**src/rtl/combi_result_acc_if.sv**
```systemverilog
// combi_result_acc_if: sample handshake and window-result bundle between
// combi_logic (master side) and combi_result_acc (slave side).
interface combi_result_acc_if #(
    parameter int WIDTH = 8,
    parameter int SUM_W = 10
);
    logic             clear;
    logic             in_valid;
    logic [WIDTH-1:0] result;
    logic             in_ready;
    logic [4:0]       count;
    logic [SUM_W-1:0] sum;
    logic [WIDTH-1:0] avg;
    logic             out_valid;
    logic             overflow;

    modport master (
        output clear, in_valid, result,
        input  in_ready, count, sum, avg, out_valid, overflow
    );

    modport slave (
        input  clear, in_valid, result,
        output in_ready, count, sum, avg, out_valid, overflow
    );
endinterface

```
**src/rtl/combi_result_acc.sv**
```systemverilog
// combi_result_acc: windowed accumulator behind combi_logic.
// Sums WINDOW accepted samples, then strobes out_valid for one cycle with the
// sum and truncated average. Sum, count and overflow hold until the next
// window's first accept.
// Optional feature macro: COMBI_ACC_SAT_EN -- when defined the sum saturates at
// 2^SUM_W-1 on carry out; otherwise it wraps. Overflow is flagged either way.
module combi_result_acc #(
    parameter int WIDTH  = 8,
    parameter int WINDOW = 4,
    parameter int SUM_W  = 10
) (
    input  logic              clk,
    input  logic              rst,
    combi_result_acc_if.slave bus
);
    localparam int               SHIFT   = $clog2(WINDOW);
    localparam logic [4:0]       WIN_CNT = 5'(WINDOW);
    localparam logic [SUM_W-1:0] SUM_MAX = '1;

    typedef enum logic [1:0] {S_IDLE, S_ACCUM, S_DONE} state_t;

    state_t           state;
    logic [SUM_W-1:0] sum_q;
    logic [4:0]       count_q;
    logic             overflow_q;
    logic             out_valid_q;
    logic             in_ready;
    logic             accept;
    logic [4:0]       count_inc;
    logic [SUM_W:0]   add_res;

    // Add one sample at SUM_W+1 bits; the top bit of the return value is the
    // carry out, the low SUM_W bits are the reduced (wrapped or clamped) sum.
    function automatic logic [SUM_W:0] acc_add(input logic [SUM_W-1:0] acc,
                                               input logic [WIDTH-1:0] x);
        logic [SUM_W:0] wide;
        wide = {1'b0, acc} + {{(SUM_W+1-WIDTH){1'b0}}, x};
`ifdef COMBI_ACC_SAT_EN
        acc_add = wide[SUM_W] ? {1'b1, SUM_MAX} : wide;
`else
        acc_add = wide;
`endif
    endfunction

    assign in_ready  = (state != S_DONE);
    assign accept    = bus.in_valid && in_ready;
    assign count_inc = count_q + 5'd1;
    assign add_res   = acc_add(sum_q, bus.result);

    assign bus.in_ready  = in_ready;
    assign bus.count     = count_q;
    assign bus.sum       = sum_q;
    assign bus.avg       = WIDTH'(sum_q >> SHIFT);
    assign bus.out_valid = out_valid_q;
    assign bus.overflow  = overflow_q;

    // Window FSM: state, accumulator, sample count, sticky overflow and the
    // one-cycle completion strobe all update together on the accepting edge.
    always_ff @(posedge clk or negedge rst) begin
        if (!rst) begin
            state       <= S_IDLE;
            sum_q       <= '0;
            count_q     <= '0;
            overflow_q  <= 1'b0;
            out_valid_q <= 1'b0;
        end else if (bus.clear) begin
            // Abort wins over a same-cycle sample; that sample is dropped.
            state       <= S_IDLE;
            sum_q       <= '0;
            count_q     <= '0;
            overflow_q  <= 1'b0;
            out_valid_q <= 1'b0;
        end else begin
            case (state)
                S_IDLE: begin
                    out_valid_q <= 1'b0;
                    if (accept) begin
                        sum_q      <= SUM_W'(bus.result);
                        count_q    <= 5'd1;
                        overflow_q <= 1'b0;
                        if (WIN_CNT == 5'd1) begin
                            state       <= S_DONE;
                            out_valid_q <= 1'b1;
                        end else begin
                            state <= S_ACCUM;
                        end
                    end
                end
                S_ACCUM: begin
                    if (accept) begin
                        sum_q      <= add_res[SUM_W-1:0];
                        overflow_q <= overflow_q | add_res[SUM_W];
                        count_q    <= count_inc;
                        if (count_inc == WIN_CNT) begin
                            state       <= S_DONE;
                            out_valid_q <= 1'b1;
                        end
                    end
                end
                S_DONE: begin
                    // One bubble with in_ready low; results keep holding.
                    out_valid_q <= 1'b0;
                    state       <= S_IDLE;
                end
                default: begin
                    out_valid_q <= 1'b0;
                    state       <= S_IDLE;
                end
            endcase
        end
    end
endmodule

```
**src/flat_wrapper.sv**
```systemverilog
// flat-port wrapper written by rule: the top's interface ports become plain ports
module combi_result_acc_flat 
#(
    parameter int WIDTH  = 8,
    parameter int WINDOW = 4,
    parameter int SUM_W  = 10
)
  (clk, rst, bus_clear, bus_in_valid, bus_result, bus_in_ready, bus_count, bus_sum, bus_avg, bus_out_valid, bus_overflow);
  combi_result_acc_if #(.WIDTH(WIDTH), .SUM_W(SUM_W)) bus_i ();
  input  logic clk;
  input  logic rst;
  input wire logic [$bits(bus_i.clear)-1:0] bus_clear;
  input wire logic [$bits(bus_i.in_valid)-1:0] bus_in_valid;
  input wire logic [$bits(bus_i.result)-1:0] bus_result;
  output wire logic [$bits(bus_i.in_ready)-1:0] bus_in_ready;
  output wire logic [$bits(bus_i.count)-1:0] bus_count;
  output wire logic [$bits(bus_i.sum)-1:0] bus_sum;
  output wire logic [$bits(bus_i.avg)-1:0] bus_avg;
  output wire logic [$bits(bus_i.out_valid)-1:0] bus_out_valid;
  output wire logic [$bits(bus_i.overflow)-1:0] bus_overflow;
  assign bus_i.clear = bus_clear;
  assign bus_i.in_valid = bus_in_valid;
  assign bus_i.result = bus_result;
  assign bus_in_ready = bus_i.in_ready;
  assign bus_count = bus_i.count;
  assign bus_sum = bus_i.sum;
  assign bus_avg = bus_i.avg;
  assign bus_out_valid = bus_i.out_valid;
  assign bus_overflow = bus_i.overflow;
  combi_result_acc #(.WIDTH(WIDTH), .WINDOW(WINDOW), .SUM_W(SUM_W)) u_core (.clk(clk), .rst(rst), .bus(bus_i));
endmodule
```
**config.mk**
```make
export PLATFORM = ihp-sg13g2
export DESIGN_NAME = combi_result_acc_flat
export DESIGN_NICKNAME = d
export VERILOG_FILES = /design/src/rtl/combi_result_acc_if.sv /design/src/rtl/combi_result_acc.sv /design/src/flat_wrapper.sv
export SDC_FILE = /design/constraint.sdc
export NUM_CORES = 1
export LEC_CHECK = 0
export BUFFER_PORTS_ARGS = -buffer_cell sg13g2_buf_4
export CORE_MARGIN = 30
export CORE_UTILIZATION = 43
export CTS_CLUSTER_DIAMETER = 40
export DETAILED_ROUTE_END_ITERATION = 12
export HOLD_SLACK_MARGIN = 0.03
export PLACE_DENSITY = 0.67
export SLEW_MARGIN = 40
export SYNTH_ARGS = -nofsm -noshare
export SYNTH_HDL_FRONTEND = slang
export SYNTH_SLANG_ARGS = --single-unit
```
**constraint.sdc**
```tcl
create_clock -name clk -period 1.99 [get_ports clk]
set_input_delay 0.4975 -clock clk [delete_from_list [all_inputs] [get_ports clk]]
set_output_delay 0.4975 -clock clk [all_outputs]
set_load 0.02 [all_outputs]
```
== Word-level counts from Yosys, hierarchy flattened ==
Cells that the tools add are included.
Storage, ports and cells
  bits in registers: 19
  input bits: 12
  output and inout bits: 26
  word-level logic and storage cells: 41
Operators by class
  add/subtract/negate cells: 2
  equality and inequality tests: 6
  mux-type cells: 21
  bitwise operators: 1
  reduce and logical (&&, ||, !) cells: 6
Operators with widths (count)
  two-way mux 10 bit: 3
  case mux 10 bit (2 select lines): 1
  two-way mux 5 bit: 3
  adder 10 x 8 -> 11 bit: 1
  case mux 5 bit (2 select lines): 1
  != test 3 x 2 -> 1 bit (second input constant): 3
  two-way mux 2 bit: 4
  two-way mux 1 bit: 7
  AND reduction 3 bit: 2
  adder 5 x 1 -> 5 bit (second input constant): 1
  == test 5 x 3 -> 1 bit (second input constant): 1
  case mux 2 bit (2 select lines): 1
  nonzero test 3 bit: 1
  == test 2 x 1 -> 1 bit (second input constant): 1
  logical NOT 2 bit: 1
  != test 2 bit (second input constant): 1
  case mux 1 bit (2 select lines): 1
  AND reduction 2 bit: 1
  logical AND 1 bit: 1
  OR 1 bit: 1

== Depth between registers and ports, before layout ==
Gate-level depths: netlist (run 1).
  word-level depth: 6
  gate-level depth with buffers: 7

== Worst setup path before layout (run 1) ==
OpenSTA, ideal clock, no wires.
  kind: input to register
  start: in bus_result[3]
  end: reg u_core.overflow_q, in the netlist u_core.bus.overflow
  setup time: 0.132 ns
  arrival time: 1.299 ns
  data required time: 1.858 ns
  path slack: 0.559 ns
  cell stages on the path: 7
  cell sequence: nor2_2 -> or4_1 -> nand3_1 -> nand4_1 -> and4_2 -> or4_1 -> a22oi_1
On the way
  cells in the longest elaborated chain, start to end: 5
RTL lines
  start, declared: line flat_wrapper.sv:14  | input wire logic [$bits(bus_i.result)-1:0] bus_result;
  adder 10 x 8 -> 11 bit: line combi_result_acc.sv:37  | wide = {1'b0, acc} + {{(SUM_W+1-WIDTH){1'b0}}, x};
  OR 1 bit: line combi_result_acc.sv:92  | overflow_q <= overflow_q | add_res[SUM_W];
  two-way mux 1 bit: line combi_result_acc.sv:90  | if (accept) begin
  case mux 1 bit (2 select lines): line combi_result_acc.sv:74  | case (state)
  two-way mux 1 bit: line combi_result_acc.sv:66  | end else if (bus.clear) begin
  end signal, assigned: line combi_result_acc.sv:92
  end, declared: line combi_result_acc.sv:25  | logic overflow_q;
No other way between the ends. The select of a mux whose other input is x is not followed.
A chain may end at the register's enable or synchronous reset.

== Worst setup path in the final report (run 1) ==
  start: in bus_result[2]
  end: reg u_core.overflow_q, in the netlist u_core.bus.overflow
Same word-level chain as after synthesis.

==> run_results.csv, run 1 <==
group,metric,value,unit
setup_path,worstSetupEndpointType,"flip-flop",
grt,antenna_found_initial,0,
grt,grt_usage,0.0411,
setup_path,rr_endpoint,"u_core.bus.overflow",
drt,antenna_left,0,
yosys,ys_seq_area_frac,0.381,
die,design.core.area,5380,µm²
yosys,synth_top_area_frac,0.381,
setup_path,critPathArrivalTime,1.57,ns
clocking,postCtsSetupBuffers,0,
hold_path,whs_endpoint,"u_core.bus.out_valid",
setup_path,rrSetupSlack,0.48,ns
drt,wirelength,5520,µm
timing,tightest_slew,0.289,ns
place,pre_cts_slack,0.275,ns
drt,viasPerCell,6.14,
drt,vias,1356,
timing,clock_skew,0.000999,ns
power_and_ir_drop,power_density,299,nW/µm²
drt,drt_iter0_markers,77,
timing,clock.fmax,0.655,GHz
clocking,tritoncts,"built",
clocking,cts.sink_count,19,
timing,fin_crit,1.53,ns
yosys,avgSynthCellArea,13.6,µm²
layout,fin_nets,234,
yosys,yosys-top-cells-area,"dfrbpq_1 38%, o21ai_1 8.6%, nand2_1 4.8%",
yosys,synth_fp_nets,192,
timing,finalSetupViolations,0,
power_and_ir_drop,p_leak,164,nW
timing,relSlewSlack,0.885,
clocking,numCtsBuffers,5,
die,io-pin-count,38,
timing,fanout_violations,0,
setup_path,setup.worst_path.start_class,"primary input",
drt,drt_pass1_iterations,4,
clocking,cts_resized,0,
die,fp.dieW,135,µm
yosys,synth_cells,180,
clocking,clk_pin_slew,0.04,ns
setup_path,r2r-start,"u_core.bus.sum[3]",
grt,gr-total-overflow,0,
die,dieArea,18300,µm²
setup_path,reg2reg_depth,8,
clocking,cts_buffer_depth,2,
grt,grt_pass1_wl,8460,µm
yosys,syn_area,2440,µm²
timing,rsz0062_at_grt,"no",
layout,num_antenna_cells,0,
layout,nFillCells,311,
hold_path,min-delay-start,"u_core.bus.out_valid",
drt,drc,0,
layout,drive_gt1_frac,0.226,
run,cap_violations,0,
yosys,ys_warn_count,1,
die,taps,0,
setup_path,cp_max_fo,6,
power_and_ir_drop,finalPower,0.000908,W
layout,multi_input_area,1370,µm²
place,hpwl,4620,µm
outcome,status,"finished, final reports clean",
hold_path,worstHoldPathCells,2,
timing,finalHoldViolations,0,
place,io_buffer_count,37,
clocking,postCtsHoldBufs,0,
layout,regArea,931,µm²
clocking,root_buffer,"buf_4",
setup_path,required,2.03,ns
timing,period_share,0.767,
setup_path,critical_path_class,"in2reg",
timing,tns,0,ns
layout,syn_to_final_growth,24.6,%
die,die_y,135,µm
place,place.gp.congestion,0.506,
die,initial_core_util,0.454,
yosys,yosysTopAreaCell,"dfrbpq_1",
setup_path,startpoint,"bus_result[2]",
timing,setup_ws,0.464,ns
power_and_ir_drop,ir_drop,1.89,mV
timing,maxSlewViolCount,0,
drt,routedWlPerCell,25.0,µm
hold_path,hold_class,"reg2reg",
yosys,ys_ff_latch,19,
yosys,synth_cell_types,31,
grt,grt_pass1_vias,1340,
clocking,clk_latency,0.18,ns
grt,grt_max_degree,9,
die,rows,19,
clocking,htreeDepth,2,
layout,utilization,0.565,
-- through the flow --
stage / std cells / hold slack, ns / area (µm²)
after floorplan: 180 / 0.335 / 2440
after global placement: 215 / 0.296 / 2960
after detailed placement: 215 / 0.299 / 2960
after CTS: 221 / 0.310 / 3040
after global routing: 221 / 0.321 / 3040
final: 221 / 0.310 / 3040
-- final cells by class --
| type | count | share of cell area |
|---|---|---|
| multi-input cells | 139 | 0.451 |
| flip-flops and latches | 19 | 0.306 |
| repair buffers | 45 | 0.196 |
| clock buffers | 5 | 0.0239 |
| inverters | 12 | 0.0215 |
| clock inverters | 1 | 0.00179 |
-- how the worst max path moves through the flow --
stage / to / slack (ns) / cells after the start
global route: u_core.bus.overflow / 0.39 / 8
finish: u_core.bus.overflow / 0.46 / 8
global placement: u_core.bus.overflow / 0.39 / 8
detailed placement: u_core.bus.overflow / 0.28 / 8
floorplan: u_core.bus.overflow / 0.56 / 7
CTS: u_core.bus.overflow / 0.47 / 8
-- sequential cells by signal (all words and copies together), names as in the netlist --
register	count
u_core.bus.count	5
u_core.bus.out_valid	1
u_core.state	2
u_core.bus.overflow	1
u_core.bus.sum	10
-- power by group --
part           total [W]  internal (W)  switching [W]
clock network   0.000177     0.0000937      0.0000830
logic           0.000174     0.0000774      0.0000965
registers       0.000557      0.000539      0.0000185
total           0.000908      0.000710       0.000198
-- Yosys cell counts (all sizes together) --
cell,count
nand4,2
nor2,16
xnor2,2
xor2,3
a221oi,2
buf,10
or4,4
and2,6
nor4,3
a22oi,7
nand2b,7
inv,12
dfrbpq,19
a21oi,14
or2,3
and3,2
nand3b,4
nand2,17
and4,3
nor2b,2
a21o,4
nor3,5
o21ai,23
nand3,8
or3,2
-- critical path, cell delays in order --
cell     delay (ns)
buf_4          0.08
nor2_2         0.04
or4_1          0.25
nand3_1        0.13
nand4_1        0.15
and4_2         0.15
or4_1          0.16
a22oi_1        0.11
-- layout by cell type (no fill, tap or decap), types with 2 or more instances in the layout --
cell | netlist | layout
buf_4 | 0 | 42
o21ai_1 | 23 | 23
dfrbpq_1 | 19 | 19
nand2_1 | 16 | 16
nor2_1 | 14 | 14
inv_1 | 12 | 13
a21oi_1 | 12 | 12
nand3_1 | 8 | 8
buf_1 | 10 | 8
nand2b_1 | 7 | 7
a22oi_1 | 7 | 7
and2_1 | 6 | 6
nor3_1 | 5 | 5
or4_1 | 4 | 4
nand3b_1 | 4 | 4
xor2_1 | 3 | 3
or2_1 | 3 | 3
nor4_1 | 3 | 3
a21o_1 | 3 | 3
nor2_2 | 2 | 2
a21oi_2 | 2 | 2
and3_1 | 2 | 2
or3_1 | 2 | 2
and4_1 | 2 | 2
nand4_1 | 2 | 2
xnor2_1 | 2 | 2
a221oi_1 | 2 | 2
-- routing by layer --
metal | up-vias | GRT usage | wire length, µm | part of all wire
Metal1 | 730 | - | - | -
Metal2 | 614 | 0.104 | 3070 | 0.56
Metal3 | 12 | 0.0642 | 2410 | 0.44
Metal4 | 0 | 0 | 35 | 0.0063
Metal5 | - | 0 | 0 | 0
-- cells by family (layout without fill, tap and decap cells) --
group                     Yosys count  in the layout  share of synthesized area
buffers and inverters              22             63                     0.0565
xor gates and xnor gates            5              5                     0.0297
and+or+nand+nor                    84             84                      0.326
AOI/OAI and AO/OA                  50             50                      0.207
DFF                                19             19                      0.381
(Power assumes the default switching activity.)
==> run 2, diff against run 1 <==
Settings changed: ABC_AREA from default to 1, PLACE_DENSITY 0.67 to 0.71.
Clock period 1.99 ns to 1.4 ns, I/O delays scaled along.
==> run 2 against run 1 <==
  * Die area decreased by 7.6%
  * Sequential share of layout area increased by 3.1 points
  * First-iteration DRC count decreased by 40%
  * Register-to-register slack got worse by 0.36 ns
  * Critical path type unchanged
  * Total power increased by 43%
  * Highest routed layer unchanged
  * Hold slack improved by 0.0037 ns
  * Area after synthesis decreased by 13%
==> run_results.csv, run 2 <==
group,metric,value,unit
yosys,ys_ff_latch,19,
layout,final_common_cell,"buf_4",
layout,fin_nets,225,
clocking,tritoncts,"built",
clocking,htreeDepth,2,
layout,drive_gt1_frac,0.250,
drt,wirelength,4800,µm
layout,layout_common_cells,"42 x buf_4, 30 x nand2_1, 27 x inv_1",
drt,drt_pass1_iterations,4,
yosys,synth_fp_nets,175,
timing,period_share,0.929,
place,place.gp.congestion,0.517,
setup_path,critPathArrivalTime,1.36,ns
yosys,synth_cell_types,19,
place,io_buffer_count,37,
layout,utilization,0.586,
setup_path,cp_max_fo,3,
timing,finalSetupViolations,0,
timing,fin_crit,1.30,ns
hold_path,hold_class,"reg2reg",
place,pre_cts_slack,-0.101,ns
yosys,avgSynthCellArea,13.0,µm²
timing,clock.fmax,0.769,GHz
die,die_y,130,µm
yosys,syn_area,2110,µm²
place,hpwl,4080,µm
die,rows,18,
grt,antenna_found_initial,0,
timing,tightest_slew,0.234,ns
drt,antenna_left,0,
drt,drt_iter0_markers,46,
setup_path,required,1.46,ns
layout,fin_cells,212,
yosys,yosysMostFrequentCell,"nand2_1",
clocking,clk_latency,0.19,ns
clocking,numCtsBuffers,5,
die,io-pin-count,38,
layout,largest_reg_flops,10,
timing,rsz0062_at_grt,"no",
place,dp_cells,204,
setup_path,setup.worst_path.start_class,"primary input",
timing,clock_skew,0.00373,ns
yosys,yosysTopAreaCell,"dfrbpq_1",
die,fp.dieW,130,µm
yosys,yosys-top-cells-area,"dfrbpq_1 44%, nand2_1 10%, o21ai_1 8.6%",
clocking,clk_pin_slew,0.04,ns
timing,maxSlewViolCount,0,
outcome,status,"finished, final reports clean",
power_and_ir_drop,power_density,469,nW/µm²
yosys,ys_warn_count,1,
grt,gr-total-overflow,0,
timing,fanout_violations,0,
layout,syn_to_final_growth,31.4,%
clocking,postCtsHoldBufs,0,
setup_path,critical_path_class,"in2reg",
power_and_ir_drop,ir_drop,4.53,mV
yosys,synth-main-ff-cell,"dfrbpq_1",
die,dieArea,16900,µm²
yosys,ys_seq_area_frac,0.441,
yosys,synth_top_area_frac,0.441,
timing,hold_slack,0.314,ns
die,taps,0,
drt,vias,1130,
die,design.core.area,4740,µm²
run,cap_violations,0,
layout,num_antenna_cells,0,
yosys,ys_top_cells_by_count,"30 x nand2_1, 26 x inv_1, 20 x o21ai_1, 19 x dfrbpq_1",
drt,routedWlPerCell,22.6,µm
power_and_ir_drop,finalPower,0.00130,W
timing,setup_ws,0.0997,ns
grt,grt_pass1_wl,7460,µm
grt,grt_max_degree,9,
power_and_ir_drop,p_leak,135,nW
timing,finalHoldViolations,0,
grt,grt_pass1_vias,1152,
clocking,cts.sink_count,19,
timing,relSlewSlack,0.907,
setup_path,worstSetupEndpointType,"flip-flop",
drt,viasPerCell,5.33,
clocking,root_buffer,"buf_4",
clocking,cts_buffer_depth,2,
die,initial_core_util,0.446,
yosys,synth_cells,163,
drt,drc,0,
grt,grt_usage,0.0390,
-- run 2: changes by cell type in the layout (fill, tap and decap cells not counted), moves of 5 or more --
cell     previous run  this run
nand2_2             1         6
inv_1              13        27
nand2_1            16        30
a22oi_1             7         0
buf_1               8        15
-- run 2: layer usage --
metal / up-vias / GRT usage / wire (µm)
Metal4: 0 / 0 / 77
Metal1: 625 / - / -
Metal5: - / 0 / 0
Metal2: 487 / 0.0942 / 2580
Metal3: 18 / 0.0650 / 2150
-- run 2: final timing paths --
kind / from / to / slack (ns) / cells past startpoint
min in group asynchronous: rst / u_core.bus.count[2] / 0.36 / 1
min: u_core.bus.overflow / u_core.bus.overflow / 0.31 / 2
max in group asynchronous: rst / u_core.bus.sum[1] / 0.74 / 2
max reg2reg: u_core.bus.sum[0] / u_core.bus.overflow / 0.12 / 12
min reg2reg: u_core.bus.overflow / u_core.bus.overflow / 0.31 / 2
max: bus_result[1] / u_core.bus.overflow / 0.1 / 13
-- run 2: logic make-up after synthesis --
logic type,Yosys count,share of synthesized area
AOI/OAI and AO/OA,34,0.148
and+or+nand+nor,68,0.265
DFF,19,0.441
buffers and inverters,35,0.0979
xor gates and xnor gates,7,0.0481
-- run 2: critical path, cell delays in order --
cell and delay, ns:
buf_4 0.07, nor2_1 0.04, o21ai_1 0.12, nand2_1 0.08, nand2_2 0.05, nand2_2 0.06
nand2_2 0.04, nand3_1 0.08, nand2_1 0.06, nand3_1 0.11, nand2_2 0.06, nand4_1 0.14
a21oi_1 0.10
-- run 2: repair_timing --
action,CTS,global route
setup endpoints to repair,0,4
setup buffers,0,2
resized for setup,0,3
-- run 2: metrics by stage --
stage | instance area (µm²) | TNS (ns)
CTS | 2760 | 0
global placement | 2680 | -0.0268
detailed placement | 2680 | -0.299
finish | 2780 | 0
floorplan | 2110 | 0
global route | 2780 | 0
-- run 2: power breakdown --
| part | internal, W | switching (W) |
|---|---|---|
| registers | 0.000773 | 0.0000208 |
| logic | 0.000113 | 0.000140 |
| clock network | 0.000133 | 0.000122 |
-- run 2: final cells by class --
type                       count  area, µm²
sequential                    19        936
fill                         288       1960
multi-input combinational    109        974
timing repair buffer          52        646
clock buffer                   5       72.6
clock inverter                 1       5.44
inverter                      26        142
==> run 3, diff against run 2 <==
Settings changed: ABC_AREA 1 to default, CORE_UTILIZATION 43 to 40, PLACE_DENSITY 0.71 to 0.65.
==> run 3 against run 2 <==
  * Critical path depth shrank 7
  * Critical path type is now reg2reg
  * Clock-buffer cell count is the same
  * Die area up 13%
  * Sequential power is essentially flat
  * Utilization fell by 5.8 points
  * Combinational power hardly changed
  * Sequential share of layout area fell by 3.6 points
  * Hold slack got worse by 0.0080 ns
  * Clock power rose by 3%
==> run_results.csv, run 3 (synthesized netlist as in run 1, its figures left out) <==
group,metric,value,unit
grt,grt_usage,0.0403,
timing,hold_slack,0.306,ns
setup_path,worstSetupEndpointType,"flip-flop",
die,design.core.area,5880,µm²
setup_path,setup.worst_path.start_class,"flip-flop",
timing,finalHoldViolations,0,
place,io_buffer_count,37,
grt,grt_pass1_wl,8890,µm
grt,gr-total-overflow,0,
drt,routedWlPerCell,25.2,µm
timing,maxSlewViolCount,0,
die,rows,20,
timing,clock_skew,0.00732,ns
layout,syn_to_final_growth,27.1,%
power_and_ir_drop,p_sw,0.000298,W
setup_path,crit_chain,"nor3_1 -> o21ai_1 -> nand4_1 -> and4_2 -> or4_1 -> a22oi_1",
power_and_ir_drop,pwr-share-comb,0.195,
layout,utilization,0.528,
die,taps,0,
setup_path,required,1.45,ns
die,initial_core_util,0.415,
layout,regArea,934,µm²
timing,setup_ws,0.0959,ns
timing,fanout_violations,0,
power_and_ir_drop,ir_drop,2.25,mV
die,die_y,138,µm
hold_path,hold_class,"reg2reg",
layout,multi_input_area,1370,µm²
power_and_ir_drop,seq_power_share,0.605,
drt,drc,0,
grt,antenna_found_initial,0,
setup_path,slowest_delay,0.27,ns
timing,tns,0,ns
drt,drt_pass1_iterations,4,
timing,fin_crit,1.30,ns
power_and_ir_drop,pwr-share-clk,0.200,
grt,grt_max_degree,9,
clocking,root_buffer,"buf_4",
place,hpwl,4740,µm
die,fp.dieW,138,µm
drt,viasPerCell,6.29,
drt,vias,1441,
setup_path,critical_path_class,"reg2reg",
layout,fin_cells,229,
clocking,cts.sink_count,19,
setup_path,critPathArrivalTime,1.36,ns
place,place.gp.congestion,0.526,
layout,largest_reg_flops,10,
clocking,clk_pin_slew,0.05,ns
power_and_ir_drop,internal-power,0.00102,W
drt,wirelength,5760,µm
power_and_ir_drop,p_leak,189,nW
place,dp_cells,221,
timing,relSlewSlack,0.891,
timing,period_share,0.931,
clocking,tritoncts,"built",
layout,layout_common_cells,"42 x buf_4, 23 x o21ai_1, 17 x dfrbpq_1",
clocking,clk_latency,0.19,ns
drt,antenna_left,0,
setup_path,cp_max_fo,7,
layout,num_antenna_cells,0,
power_and_ir_drop,power_density,423,nW/µm²
timing,finalSetupViolations,0,
die,io-pin-count,38,
timing,clock.fmax,0.767,GHz
clocking,cts_buffer_depth,2,
clocking,htreeDepth,2,
layout,final_common_cell,"buf_4",
layout,fin_nets,242,
die,dieArea,19100,µm²
power_and_ir_drop,sw_frac_of_total,0.227,
timing,tightest_slew,0.273,ns
clocking,numCtsBuffers,5,
drt,drt_iter0_markers,84,
layout,nFillCells,359,
place,pre_cts_slack,-0.0421,ns
clocking,postCtsHoldBufs,0,
grt,grt_pass1_vias,1318,
layout,drive_gt1_frac,0.227,
outcome,status,"finished, final reports clean",
setup_path,crit_slowest_cell,"dfrbpq_1",
run,cap_violations,0,
[run 3: cell count changes in the layout (fill, tap and decap cells not counted), sizes merged, moves of 4 or more]
cell,before,now
nand3b,0,4
nand2b,3,7
nand2,36,17
a22oi,0,7
and2,2,6
or4,0,4
inv,27,13
[run 3: critical path: cells and delay by family, from the launching register on]
kind	cells	cell delay [ns]
DFF	1	0.27
and+or+nand+nor	4	0.57
AOI/OAI and AO/OA	2	0.33
[run 3: final timing paths]
check	cells past startpoint	slack [ns]	end	start
worst max register to register	6	0.1	u_core.bus.overflow	u_core.bus.sum[4]
worst min register to register	2	0.31	u_core.bus.overflow	u_core.bus.overflow
worst max-delay path	6	0.1	u_core.bus.overflow	u_core.bus.sum[4]
worst min-delay path	2	0.31	u_core.bus.overflow	u_core.bus.overflow
min in group asynchronous	1	0.35	u_core.state[1]	rst
max in group asynchronous	2	0.73	u_core.bus.sum[7]	rst
[run 3: metrics by stage]
| stage | total power (W) | instance area (µm²) |
|---|---|---|
| 2_1_floorplan | 0.000935 | 2440 |
| 3_3_place_gp | 0.00105 | 3010 |
| 3_5_place_dp | 0.00106 | 3010 |
| 4_1_cts | 0.00132 | 3080 |
| 5_1_grt | 0.00136 | 3100 |
| 6_report | 0.00131 | 3100 |
[run 3: power by group through the flow]
stage | combinational, W | clock, W | sequential [W]
after floorplan | 0.000125 | 0 | 0.000810
after global placement | 0.000251 | 0 | 0.000801
after detailed placement | 0.000257 | 0 | 0.000802
after CTS | 0.000257 | 0.000268 | 0.000794
after global routing | 0.000281 | 0.000285 | 0.000798
final | 0.000256 | 0.000263 | 0.000794
[run 3: cell type report]
type | count | share of cell area
multi-input cells | 139 | 0.442
flip-flops and latches | 19 | 0.301
clock inverters | 1 | 0.00175
repair buffers | 53 | 0.211
clock buffers | 5 | 0.0234
inverters | 12 | 0.0211
[run 3: per-layer routing]
metal   GRT usage  vias to the layer above  wire (µm)
Metal5          0                        -          0
Metal4          0                        0        153
Metal3     0.0631                       37       2510
Metal2      0.103                      655       3100
Metal1          -                      749          -
[run 3: what timing repair did]
action,CTS,global route
setup endpoints to repair,0,4
resized for setup,0,2
setup buffers,0,2
